[src/rtl/sdram_pkg.sv]
// sdram_pkg: command encodings and arbiter state constants
// shared by the sdram_* engines and the bus arbiter.
package sdram_pkg;

   // {CS_N, RAS_N, CAS_N, WE_N}
   localparam logic [3:0] CMD_NOP  = 4'b0111;
   localparam logic [3:0] CMD_PRE  = 4'b0010;
   localparam logic [3:0] CMD_AREF = 4'b0001;
   localparam logic [3:0] CMD_MRS  = 4'b0000;
   localparam logic [3:0] CMD_ACT  = 4'b0011;
   localparam logic [3:0] CMD_WR   = 4'b0100;
   localparam logic [3:0] CMD_RD   = 4'b0101;

   // One-hot arbiter states
   typedef enum logic [4:0] {
      S_IDLE  = 5'b00001,
      S_ARBIT = 5'b00010,
      S_AREF  = 5'b00100,
      S_WRITE = 5'b01000,
      S_READ  = 5'b10000
   } arb_state_t;

endpackage

[src/rtl/sdram_arbiter.sv]
// sdram_arbiter: owns the SDRAM pins after init and hands
// the bus to refresh, write or read engines one at a time.
module sdram_arbiter
   import sdram_pkg::*;
#(
   parameter int         ADDR_W  = 13,
   parameter int         BA_W    = 2,
   parameter logic [3:0] CMD_NOP = 4'b0111
) (
   input  logic              clk,
   input  logic              rst_n,
   input  logic [3:0]        init_cmd,
   input  logic [ADDR_W-1:0] init_addr,
   input  logic              init_end,
   input  logic              aref_req,
   input  logic [3:0]        aref_cmd,
   input  logic [ADDR_W-1:0] aref_addr,
   input  logic              aref_end,
   input  logic              wr_req,
   input  logic [3:0]        wr_cmd,
   input  logic [ADDR_W-1:0] wr_addr,
   input  logic [BA_W-1:0]   wr_ba,
   input  logic              wr_end,
   input  logic              rd_req,
   input  logic [3:0]        rd_cmd,
   input  logic [ADDR_W-1:0] rd_addr,
   input  logic [BA_W-1:0]   rd_ba,
   input  logic              rd_end,
   output logic              aref_en,
   output logic              wr_en,
   output logic              rd_en,
   output logic              aref_pend,
   output logic [3:0]        sdram_cmd,
   output logic [ADDR_W-1:0] sdram_addr,
   output logic [BA_W-1:0]   sdram_ba
);

   arb_state_t        state_c;
   arb_state_t        state_n;
   logic              pend_n;
   logic [3:0]        cmd_n;
   logic [ADDR_W-1:0] addr_n;
   logic [BA_W-1:0]   ba_n;

   // Next state: fixed priority refresh > write > read,
   // every operation returns through ARBIT
   always_comb begin
      state_n = state_c;
      unique case (state_c)
         S_IDLE:  if (init_end) state_n = S_ARBIT;
         S_ARBIT: begin
            if (aref_pend)   state_n = S_AREF;
            else if (wr_req) state_n = S_WRITE;
            else if (rd_req) state_n = S_READ;
         end
         S_AREF:  if (aref_end) state_n = S_ARBIT;
         S_WRITE: if (wr_end)   state_n = S_ARBIT;
         S_READ:  if (rd_end)   state_n = S_ARBIT;
         default: state_n = S_IDLE;
      endcase
   end

   // Refresh owed: a new request beats a same-cycle completion
   always_comb begin
      pend_n = aref_pend;
      if (aref_end) pend_n = 1'b0;
      if (aref_req && state_c != S_IDLE) pend_n = 1'b1;
   end

   // Pin mux keyed on the upcoming state so the engine's
   // command lands on the pins one clock after it is driven
   always_comb begin
      cmd_n  = CMD_NOP;
      addr_n = '0;
      ba_n   = '0;
      unique case (state_n)
         S_IDLE: begin
            cmd_n  = init_cmd;
            addr_n = init_addr;
         end
         S_AREF: begin
            cmd_n  = aref_cmd;
            addr_n = aref_addr;
         end
         S_WRITE: begin
            cmd_n  = wr_cmd;
            addr_n = wr_addr;
            ba_n   = wr_ba;
         end
         S_READ: begin
            cmd_n  = rd_cmd;
            addr_n = rd_addr;
            ba_n   = rd_ba;
         end
         default: begin
            cmd_n  = CMD_NOP;
            addr_n = '0;
            ba_n   = '0;
         end
      endcase
   end

   // State, grants, pending flag and pins, all registered
   always_ff @(posedge clk or negedge rst_n) begin
      if (!rst_n) begin
         state_c    <= S_IDLE;
         aref_en    <= 1'b0;
         wr_en      <= 1'b0;
         rd_en      <= 1'b0;
         aref_pend  <= 1'b0;
         sdram_cmd  <= CMD_NOP;
         sdram_addr <= '0;
         sdram_ba   <= '0;
      end else begin
         state_c    <= state_n;
         aref_en    <= (state_n == S_AREF);
         wr_en      <= (state_n == S_WRITE);
         rd_en      <= (state_n == S_READ);
         aref_pend  <= pend_n;
         sdram_cmd  <= cmd_n;
         sdram_addr <= addr_n;
         sdram_ba   <= ba_n;
      end
   end

endmodule

[config.mk]
export PLATFORM = ihp-sg13g2
export DESIGN_NAME = sdram_arbiter
export DESIGN_NICKNAME = d
export VERILOG_FILES = /design/src/rtl/sdram_pkg.sv /design/src/rtl/sdram_arbiter.sv
export SDC_FILE = /design/constraint.sdc
export NUM_CORES = 1
export LEC_CHECK = 0
export BUFFER_PORTS_ARGS = -buffer_cell sg13g2_buf_2
export CORE_UTILIZATION = 44
export DETAILED_ROUTE_END_ITERATION = 10
export GPL_ROUTABILITY_DRIVEN = 0
export GPL_TIMING_DRIVEN = 0
export PLACE_DENSITY = 0.87
export SYNTH_ARGS = -nofsm -noshare
export SYNTH_HDL_FRONTEND = slang
export SYNTH_SLANG_ARGS = --single-unit
[constraint.sdc]
create_clock -name clk -period 1.65 [get_ports clk]
set_clock_uncertainty 0.2 [all_clocks]
set_input_delay 0.33 -clock clk [delete_from_list [all_inputs] [get_ports clk]]
set_output_delay 0.33 -clock clk [all_outputs]
set_load 0.05 [all_outputs]
==> results of run 1 <==
==> registers in the layout, summed over array words and instances, names as in the netlist <==
register	count
aref_pend	1
rd_en	1
sdram_addr	13
sdram_ba	2
sdram_cmd	4
state_c	3
wr_en	1
==> logic make-up (layout without fill, tap and decap cells) <==
kind of cell	count (synthesis)	in the layout
DFF	25	25
AOI/OAI and AO/OA	42	42
and+or+nand+nor	54	54
buffers and inverters	53	186
==> worst max-delay path, cell delays in order (launching register included) <==
cell      delay [ns]
dfrbpq_2        0.20
buf_16          0.08
buf_2           0.12
nand2_2         0.05
buf_4           0.09
buf_2           0.13
o21ai_1         0.10
buf_2           0.10
buf_4           0.09
a221oi_1        0.19
o21ai_1         0.09
==> worst max path at each step <==
stage	cells after the start	slack, ns	to	start
after detailed placement	10	-0.16	sdram_addr[11]	state_c[0]
after global placement	8	0.20	sdram_addr[5]	init_end
final	10	0.09	sdram_addr[11]	state_c[0]
after global routing	10	-0.008	sdram_addr[11]	rd_en
after CTS	10	0.01	sdram_addr[11]	state_c[0]
after floorplan	7	0.25	sdram_addr[3]	wr_en
==> per-layer routing <==
metal	part of all wire [%]	wire length (um)
Metal5	0	0
Metal4	2.2	157
Metal2	59	4260
Metal3	39	2810
==> report_power, final <==
part           internal [W]  switching [W]  total, W
logic              0.000487       0.000757   0.00124
clock network      0.000117       0.000127  0.000244
registers           0.00115      0.0000585   0.00120
==> cell type report <==
class	instances	area share, %
flip-flops and latches	25	31.6
repair buffers	125	29.0
multi-input cells	96	26.3
inverters	42	5.89
plain buffers	11	4.90
clock buffers	5	1.87
clock inverters	3	0.420
==> what timing repair did <==
action,in CTS,in global routing
pin swaps,0,3
setup endpoints to repair,17,17
gates resized for setup,8,7
setup buffers,0,5
hold endpoints to repair,0,0
hold buffers,0,0
==> metrics by stage <==
stage                     power (W)  util, %  TNS [ns]  instance area, um^2
after floorplan             0.00204        -         0                 2670
after global placement      0.00237     61.6         0                 3600
after detailed placement    0.00243     63.8     -2.03                 3720
after CTS                   0.00269     65.5         0                 3830
after global routing        0.00283     66.5   -0.0229                 3880
final                       0.00269     66.5         0                 3880
==> cells in the final DEF, fill, tap and decap left out, types with 3 or more instances in the layout <==
cell / netlist / layout
o21ai_1: 18 / 18
dfrbpq_1: 25 / 23
nor4_1: 3 / 3
nor2_1: 4 / 4
a221oi_1: 14 / 14
and2_1: 4 / 4
buf_2: 6 / 118
buf_4: 1 / 8
inv_1: 42 / 45
nand3_1: 3 / 3
nand2b_1: 3 / 3
a22oi_1: 3 / 3
nor3_1: 20 / 20
buf_1: 1 / 12
a21o_1: 5 / 5
nand4_1: 3 / 3
==> impl_results.md, run 1 <==
* Status: finished clean
* Hold EP: aref_pend
* Pleak at 148 nW
* RR Endpoint: sdram_addr[11]
* GRT busiest layer: Metal2
* HP Start: aref_end
* Detail Route Antenna Nets at 0
* Die W at 113 um
* Max-fanout violation count at 0
* Via count at 1590
* Initial antenna violation count at 0
* First-pass GRT wire length at 10700 um
* PwrDens at 693 nW/um^2
* Hold Fails Final Rpt at 0
* CTS buffer count at 5
* CTS tree: done
* Sequential element share of the synthesized area at 45.9%
* Minimum clock period at 1.56 ns
* Compound-gate portion of the synthesized area at 18.2%
* # placed instances at 294
* Avg Cell Area, Syn at 15.3 um^2
* CTS sink count at 25
* Area contributors post-synth: dfrbpq_1, inv_1, a221oi_1
* Count of cell types in the netlist at 30
* Number of remaining DRC errors at 0
* I/O pin total at 104
* Syn-to-layout area delta at 45.6%
* Worst setup SP type: flop
* Final #Nets at 387
* Grt ovf at 0
* Total GRT Usage at 7.77%
* Minimum setup slack among reg-to-reg paths at 0.09 ns
* Vias in the first global route at 1604
* Fin Hold WS at 0.0889 ns
* CTS clk-pin slew, worst paths at 0.05 ns
* Final Slew Violations at 0
* Hold depth at 2
* Detail-routed via count per cell at 5.18
* # Taps at 0
* Post-place setup slack at -0.164 ns
* Fillers at 307
* CP arrival at 1.43 ns
* Main synth FF type: dfrbpq_1
* Grt Metal2 use at 21.7%
* Yosys top cell by area: dfrbpq_1
* Maxcap violations at 0
* Largest family of logic cells by synthesized area: simple AND/OR/NAND/NOR gates
* Total wire length at 7220 um
* N_diodes at 0
* Reg-to-Reg Start: state_c[0]
* Post-Syn Nets at 255
* Peak VDD IR at 6.03 mV
* Xor-xnor portion of the synthesized cell area at 0%
* Initial DRC count at 127
* GR Util Metal3 at 10.8%
* Crit. End Element: flop
* Top cell type's share of synthesized area at 45.9%
* Relative slew slack at 91.0%
* Mapped Area at 2670 um^2
* Worst endpoint required time at 1.52 ns
* FMAX at 0.641 GHz
* CTS H-Tree Depth at 2
* Reg area at 1230 um^2
* Cell row count at 20
* Area of the multi-input gates at 1020 um^2
* DP HPWL at 6120 um
* Synthesized instance count at 174
* Slack of the critical path at 0.0894 ns
* Total Die Area at 12700 um^2
* Most numerous cell in the Yosys netlist: inv_1
* GRT Metal4 Usage at 0%
* Crit share post-route at 94.6%
* Critical path type: flop to flop
* Mux contribution to synthesized area at 0%
* Yosys reg bits at 25
* Die Ht at 113 um
* Largest net degree at the start of global routing at 9
* Crit-path max FO at 8
* Clock Latency Late Sink at 0.19 ns
* Wirelength per Cell at 23.5 um
* Simple-gate portion of the synthesized area at 20.1%
* 1st-pass router iterations at 4
* IO buf count at 103
* Longest Clk Path Bufs at 2
* Number of setup violations in the final report at 0
* Total number of yosys warnings at 1
* Initial Util at 45.7%
* CTS root buf: buf_4
* Hold crit path type: input pin to flop
* Non-filler cells, final at 307
* Reg2reg path depth at 10
* Post-synth top cells: inv_1, dfrbpq_1, nor3_1
* Core Box Area at 5840 um^2
* Worst slew pin tran at 0.225 ns
* Share of post-route cells with drive strength above 1 at 45.0%
Power figures use the tool's default switching activity.
==> inputs of run 2 (changes only) <==
--- a/config.mk
+++ b/config.mk
@@ -5,12 +5,12 @@
 export SDC_FILE = /design/constraint.sdc
 export NUM_CORES = 1
 export LEC_CHECK = 0
-export BUFFER_PORTS_ARGS = -buffer_cell sg13g2_buf_2
-export CORE_UTILIZATION = 44
+export BUFFER_PORTS_ARGS = -buffer_cell sg13g2_buf_1
+export CORE_UTILIZATION = 48
 export DETAILED_ROUTE_END_ITERATION = 10
 export GPL_ROUTABILITY_DRIVEN = 0
 export GPL_TIMING_DRIVEN = 0
-export PLACE_DENSITY = 0.87
+export PLACE_DENSITY = 0.93
 export SYNTH_ARGS = -nofsm -noshare
 export SYNTH_HDL_FRONTEND = slang
 export SYNTH_SLANG_ARGS = --single-unit
==> constraint.sdc (replaced) <==
create_clock -name clk -period 2 [get_ports clk]
set_clock_uncertainty 0.2 [all_clocks]
set_input_delay 0.4 -clock clk [delete_from_list [all_inputs] [get_ports clk]]
set_output_delay 0.4 -clock clk [all_outputs]
set_load 0.05 [all_outputs]
==> run 2 against run 1 <==
Effect of this change: critical path depth stayed put; non-clock buffer count is 5 lower; first-iteration DRC count is 23% lower; highest routed layer unchanged; global-route usage is 0.11 points higher; register-to-register slack better by 0.09 ns; core utilization is 1.8 points higher; via count is 0.75% higher.
==> impl_results.md, run 2 (synthesis gave the netlist of run 1 again) <==
* Area post-placement at 3540 um^2 (-5.0%)
* Finished Cell Area at 3630 um^2 (-6.6%)
* Vias in the first global route at 1603 (-0.062%)
* Hold EP: aref_pend
* HP Start: aref_pend
* 1st-pass router iterations at 4 (unchanged)
* Hold Fails Final Rpt at 0 (unchanged)
* Tot Pwr at 0.00214 W (-21%)
* Final #Nets at 382 (-1.3%)
* CTS root buf: buf_4
* PostCTS Resize Cnt at 0 (-8)
* Crit. End Element: flop
* Metal4 wire length at 313 um (+99%)
* Total wire length at 6900 um (-4.5%)
* Number of remaining DRC errors at 0 (unchanged)
* CTS tree: done
* Initial DRC count at 98 (-23%)
* DP HPWL at 5980 um (-2.1%)
* Cell row count at 19 (-5.0%)
* Post-place setup slack at 0.179 ns (+0.343 ns)
* Clock Latency Late Sink at 0.19 ns (about the same)
* Unrepaired setup endpoints after global routing: no
* Grt ovf at 0 (unchanged)
* CTS H-Tree Depth at 2 (unchanged)
* Crit-path max FO at 8 (unchanged)
* Via count at 1602 (+0.75%)
* Relative slew slack at 90.1% (-0.87 points)
* Minimum clock period at 1.82 ns (+0.256 ns)
* Highest metal used: Metal4
* Maxcap violations at 0 (unchanged)
* Crit share post-route at 90.8% (-3.7 points)
* Commonest non-fill, non-tap cells in the layout: buf_1, inv_1, dfrbpq_1, nor3_1, o21ai_1
* Largest net degree at the start of global routing at 9 (unchanged)
* Max-fanout violation count at 0 (unchanged)
* PwrDens at 589 nW/um^2 (-15%)
* N_diodes at 0 (unchanged)
* Hold crit path type: flop to flop
* Share of post-route cells with drive strength above 1 at 7.28% (-38 points)
* Worst slew pin tran at 0.247 ns (+0.0217 ns)
* Fin Hold WS at 0.139 ns (+0.0505 ns)
* # Taps at 0 (unchanged)
* Die Ht at 110 um (-2.9%)
* IO buf count at 103 (unchanged)
* # hold bufs at CTS at 0 (unchanged)
* Peak VDD IR at 10.6 mV (+75%)
* Max FFs per register at 13 (unchanged)
* Hold depth at 2 (unchanged)
* Pleak at 125 nW (-16%)
* Total Die Area at 12000 um^2 (-5.8%)
* Number of setup violations in the final report at 0 (unchanged)
* Minimum setup slack among reg-to-reg paths at 0.18 ns (+0.09 ns)
* I/O pin total at 104 (unchanged)
* Biggest regs: sdram_addr: 13 flops, sdram_cmd: 4 flops, state_c: 3 flops
* Slack of the critical path at 0.183 ns (+0.0938 ns)
* Core Box Area at 5310 um^2 (-9.1%)
* Reg2reg path depth at 10 (unchanged)
* CTS clk-pin slew, worst paths at 0.05 ns (about the same)
* Initial antenna violation count at 0 (unchanged)
* Wl on Metal2 at 4090 um (-3.9%)
* First-pass GRT wire length at 10500 um (-1.8%)
* Setup repair bufs after CTS at 0 (unchanged)
* Reg-to-Reg Start: state_c[0]
* Worst setup SP type: flop
* Initial Util at 50.2% (+4.6 points)
* Total negative slack at 0 ns (unchanged)
* Critical path type: flop to flop
* Register bank with the most flops: sdram_addr
* Die W at 110 um (-2.9%)
* Final Slew Violations at 0 (unchanged)
* Status: finished clean
* Metal3 routed WL at 2500 um (-11%)
* Total GRT Usage at 7.87% (+0.11 points)
* FMAX at 0.550 GHz (-14%)
* CTS sink count at 25 (unchanged)
* Worst endpoint required time at 1.86 ns (+0.34 ns)
* Longest Clk Path Bufs at 2 (unchanged)
* CP arrival at 1.68 ns (+0.25 ns)
* Detail Route Antenna Nets at 0 (unchanged)
* Wirelength per Cell at 22.8 um (-2.9%)
* Syn-to-layout area delta at 36.0%
* Detail-routed via count per cell at 5.30 (+2.4%)
* RR Endpoint: sdram_addr[2]
* Most common cell after layout, fill and taps aside: buf_1
* CTS buffer count at 5 (unchanged)
==> run 2: worst max-delay path: stages (launching register included) <==
cell and delay (ns):
dfrbpq_1 0.22, buf_16 0.09, buf_1 0.17, nand2_2 0.09
buf_4 0.10, buf_1 0.15, o21ai_1 0.18, buf_2 0.14
buf_1 0.17, a221oi_1 0.12, o21ai_1 0.06
==> run 2: layout make-up <==
class / count / area (um^2)
Fill cell: 269 / 1680
Sequential cell: 25 / 1220
Multi-Input combinational cell: 96 / 1020
Timing Repair Buffer: 120 / 871
Inverter: 42 / 229
Buffer: 11 / 191
Clock buffer: 5 / 72.6
Clock inverter: 3 / 16.3
==> run 2: how the worst max path moves through the flow <==
stage / depth (start not counted) / endpoint / startpoint / slack (ns)
after global placement: 8 / sdram_addr[11] / init_end / 0.47
after detailed placement: 10 / sdram_addr[2] / state_c[0] / 0.18
after global routing: 10 / sdram_addr[4] / rd_en / 0.05
after CTS: 10 / sdram_addr[2] / state_c[0] / 0.16
final: 10 / sdram_addr[2] / state_c[0] / 0.18
after floorplan: 7 / sdram_addr[3] / wr_en / 0.60
==> run 2: report_power, final <==
part | internal (W) | switching (W)
registers | 0.000943 | 0.0000459
logic | 0.000325 | 0.000622
clock network | 0.0000968 | 0.000103
==> run 2: metrics by stage <==
step	util (%)	instances
2_1_floorplan	-	174
3_3_place_gp	64.3	277
3_5_place_dp	66.6	294
4_1_cts	68.3	302
5_1_grt	68.3	302
6_report	68.3	302
==> run 2: layer usage <==
layer | GRT usage, % | up-vias
Metal1 | - | 870
Metal2 | 23.3 | 677
Metal3 | 10.0 | 55
Metal4 | 0 | 0
Metal5 | 0 | -
==> inputs of run 3 (changes only) <==
--- a/config.mk
+++ b/config.mk
@@ -6,11 +6,12 @@
 export NUM_CORES = 1
 export LEC_CHECK = 0
 export BUFFER_PORTS_ARGS = -buffer_cell sg13g2_buf_1
-export CORE_UTILIZATION = 48
+export CORE_UTILIZATION = 30
 export DETAILED_ROUTE_END_ITERATION = 10
 export GPL_ROUTABILITY_DRIVEN = 0
 export GPL_TIMING_DRIVEN = 0
-export PLACE_DENSITY = 0.93
+export PLACE_DENSITY = 0.64
+export SLEW_MARGIN = 10
 export SYNTH_ARGS = -nofsm -noshare
 export SYNTH_HDL_FRONTEND = slang
 export SYNTH_SLANG_ARGS = --single-unit
==> run 3 against run 2 <==
Effect of this change: sequential power down 0.5%; sequential cell count unchanged; global-route usage fell by 1.6 points; count of clock-buffer cells in the layout is the same; non-clock buffer count unchanged; sequential share of layout area stayed put; setup slack better by 0.017 ns; first-iteration DRC count is 16% lower; largest power group unchanged; highest routed layer unchanged.
==> impl_results.md, run 3 (synthesis gave the netlist of run 1 again) <==
* Slowest CP cell: dfrbpq_1
* Total GRT Usage at 6.26% (-1.6 points)
* Hold EP: aref_pend
* HP Start: aref_pend
* Highest metal used: Metal4
* Area of the multi-input gates at 1020 um^2 (unchanged)
* Most common cell after layout, fill and taps aside: buf_1
* Reg-to-Reg Start: state_c[0]
* Die W at 129 um (+18%)
* Status: finished clean
* CTS H-Tree Depth at 2 (unchanged)
* Total wire length at 7520 um (+9.0%)
* Syn-to-layout area delta at 36.0% (unchanged)
* Max-fanout violation count at 0 (unchanged)
* Cell row count at 24 (+5)
* Minimum clock period at 1.80 ns (-0.0171 ns)
* Commonest non-fill, non-tap cells in the layout: buf_1, inv_1, dfrbpq_1, nor3_1, o21ai_1
* Grt ovf at 0 (unchanged)
* Total Die Area at 16700 um^2 (+39%)
* Maxcap violations at 0 (unchanged)
* Finished Cell Area at 3630 um^2 (unchanged)
* Final Slew Violations at 0 (unchanged)
* Wl on Metal2 at 4330 um (+5.8%)
* I/O pin total at 104 (unchanged)
* # Taps at 0 (unchanged)
* Hold crit path type: flop to flop
* Biggest regs: sdram_addr: 13 flops, sdram_cmd: 4 flops, state_c: 3 flops
* Hold Fails Final Rpt at 0 (unchanged)
* DP HPWL at 6440 um (+7.6%)
* Total negative slack at 0 ns (unchanged)
* Clock Latency Late Sink at 0.20 ns (about the same)
* Die Ht at 129 um (+18%)
* Via count at 1566 (-2.2%)
* Detail Route Antenna Nets at 0 (unchanged)
* Reg area at 1220 um^2 (unchanged)
* Reg2reg path depth at 10 (unchanged)
* Largest net degree at the start of global routing at 9 (unchanged)
* Critical Path Max Stage Delay at 0.22 ns (about the same)
* Critical path type: flop to flop
* CP arrival at 1.68 ns (about the same)
* RR Endpoint: sdram_cmd[2]
* Worst-path cell chain: buf_16 > buf_1 > nand2_2 > buf_4 > buf_1 > o21ai_1 > buf_2 > buf_1 > a21o_1 > nor4_1
* Crit. End Element: flop
* 1st-pass router iterations at 4 (unchanged)
* Number of setup violations in the final report at 0 (unchanged)
* Worst setup SP type: flop
* Vias in the first global route at 1595 (-0.50%)
* N_diodes at 0 (unchanged)
* Worst endpoint required time at 1.88 ns (+0.02 ns)
* Share of post-route cells with drive strength above 1 at 7.28% (unchanged)
* CTS tree: done
* Number of remaining DRC errors at 0 (unchanged)
* Tot Pwr at 0.00214 W (+0.39%)
* Peak VDD IR at 3.17 mV (-70%)
* Wirelength per Cell at 24.9 um (+9.0%)
* Unrepaired setup endpoints after global routing: no
* Initial antenna violation count at 0 (unchanged)
* IO buf count at 103 (unchanged)
* CTS sink count at 25 (unchanged)
* Area post-placement at 3540 um^2 (unchanged)
* Metal4 wire length at 105 um (-66%)
* Hold depth at 2 (unchanged)
* CP dominant cell by count: buf_1
* Initial DRC count at 82 (-16%)
* First-pass GRT wire length at 11100 um (+6.1%)
* # hold bufs at CTS at 0 (unchanged)
* Longest Clk Path Bufs at 2 (unchanged)
* Worst slew pin tran at 0.254 ns (+0.00674 ns)
* Register bank with the most flops: sdram_addr
* Final #Nets at 382 (unchanged)
* Setup repair bufs after CTS at 0 (unchanged)
* Detail-routed via count per cell at 5.19 (-2.2%)
* Crit-path max FO at 8 (unchanged)
* PostCTS Resize Cnt at 0 (unchanged)
* Core Box Area at 8490 um^2 (+60%)
* FMAX at 0.556 GHz (+0.95%)
* CTS clk-pin slew, worst paths at 0.05 ns (about the same)
* CTS root buf: buf_4
* Metal3 routed WL at 3080 um (+24%)
* Relative slew slack at 89.9% (-0.27 points)
* Fillers at 561 (+110%)
* Minimum setup slack among reg-to-reg paths at 0.20 ns (+0.02 ns)
* Initial Util at 31.4% (-19 points)
* CTS buffer count at 5 (unchanged)
* PwrDens at 591 nW/um^2 (+0.39%)
* Pleak at 316 nW (+150%)
* Max FFs per register at 13 (unchanged)
* Crit share post-route at 90.0% (-0.86 points)
## run 3: cell counts in the layout (fill, tap and decap cells not counted)
Identical to the previous run, type by type.
## run 3: layer usage
layer	global-route usage, %	vias up
Metal2	16.4	677
Metal1	-	864
Metal5	0	-
Metal3	9.45	25
Metal4	0	0
## run 3: how the worst max path moves through the flow
stage / start / end / depth (start not counted)
after floorplan: wr_en / sdram_addr[3] / 7
after global placement: init_end / sdram_addr[10] / 8
after detailed placement: aref_end / sdram_addr[4] / 10
after CTS: state_c[0] / sdram_addr[4] / 10
after global routing: rd_en / sdram_cmd[0] / 10
final: state_c[0] / sdram_cmd[2] / 10
## run 3: power breakdown
part           switching [W]  internal, W
sequential         0.0000416     0.000942
clock               0.000112    0.0000970
combinational       0.000625     0.000325
total               0.000779      0.00136
## run 3: area by class of cell
| type | instances | share of cell area [%] |
|---|---|---|
| clock inverters | 3 | 0.450 |
| multi-input cells | 96 | 28.2 |
| plain buffers | 11 | 5.25 |
| inverters | 42 | 6.30 |
| clock buffers | 5 | 2.00 |
| repair buffers | 120 | 24.0 |
| flip-flops and latches | 25 | 33.8 |
## run 3: stage by stage
step,hold slack (ns),util (%),setup slack [ns],std cells
floorplan,0.230,-,0.599,174
global placement,0.134,40.2,0.461,277
detailed placement,0.136,41.7,0.168,294
CTS,0.151,42.7,0.175,302
global route,0.155,42.7,0.0439,302
finish,0.155,42.7,0.200,302
## run 3: worst max-delay path, delay by kind of cell (launching register included)
kind	cells	cell delay (ns)
AO/OA/AOI/OAI	2	0.32
buffers and inverters	6	0.83
flip-flops	1	0.22
AND/OR/NAND/NOR	2	0.12
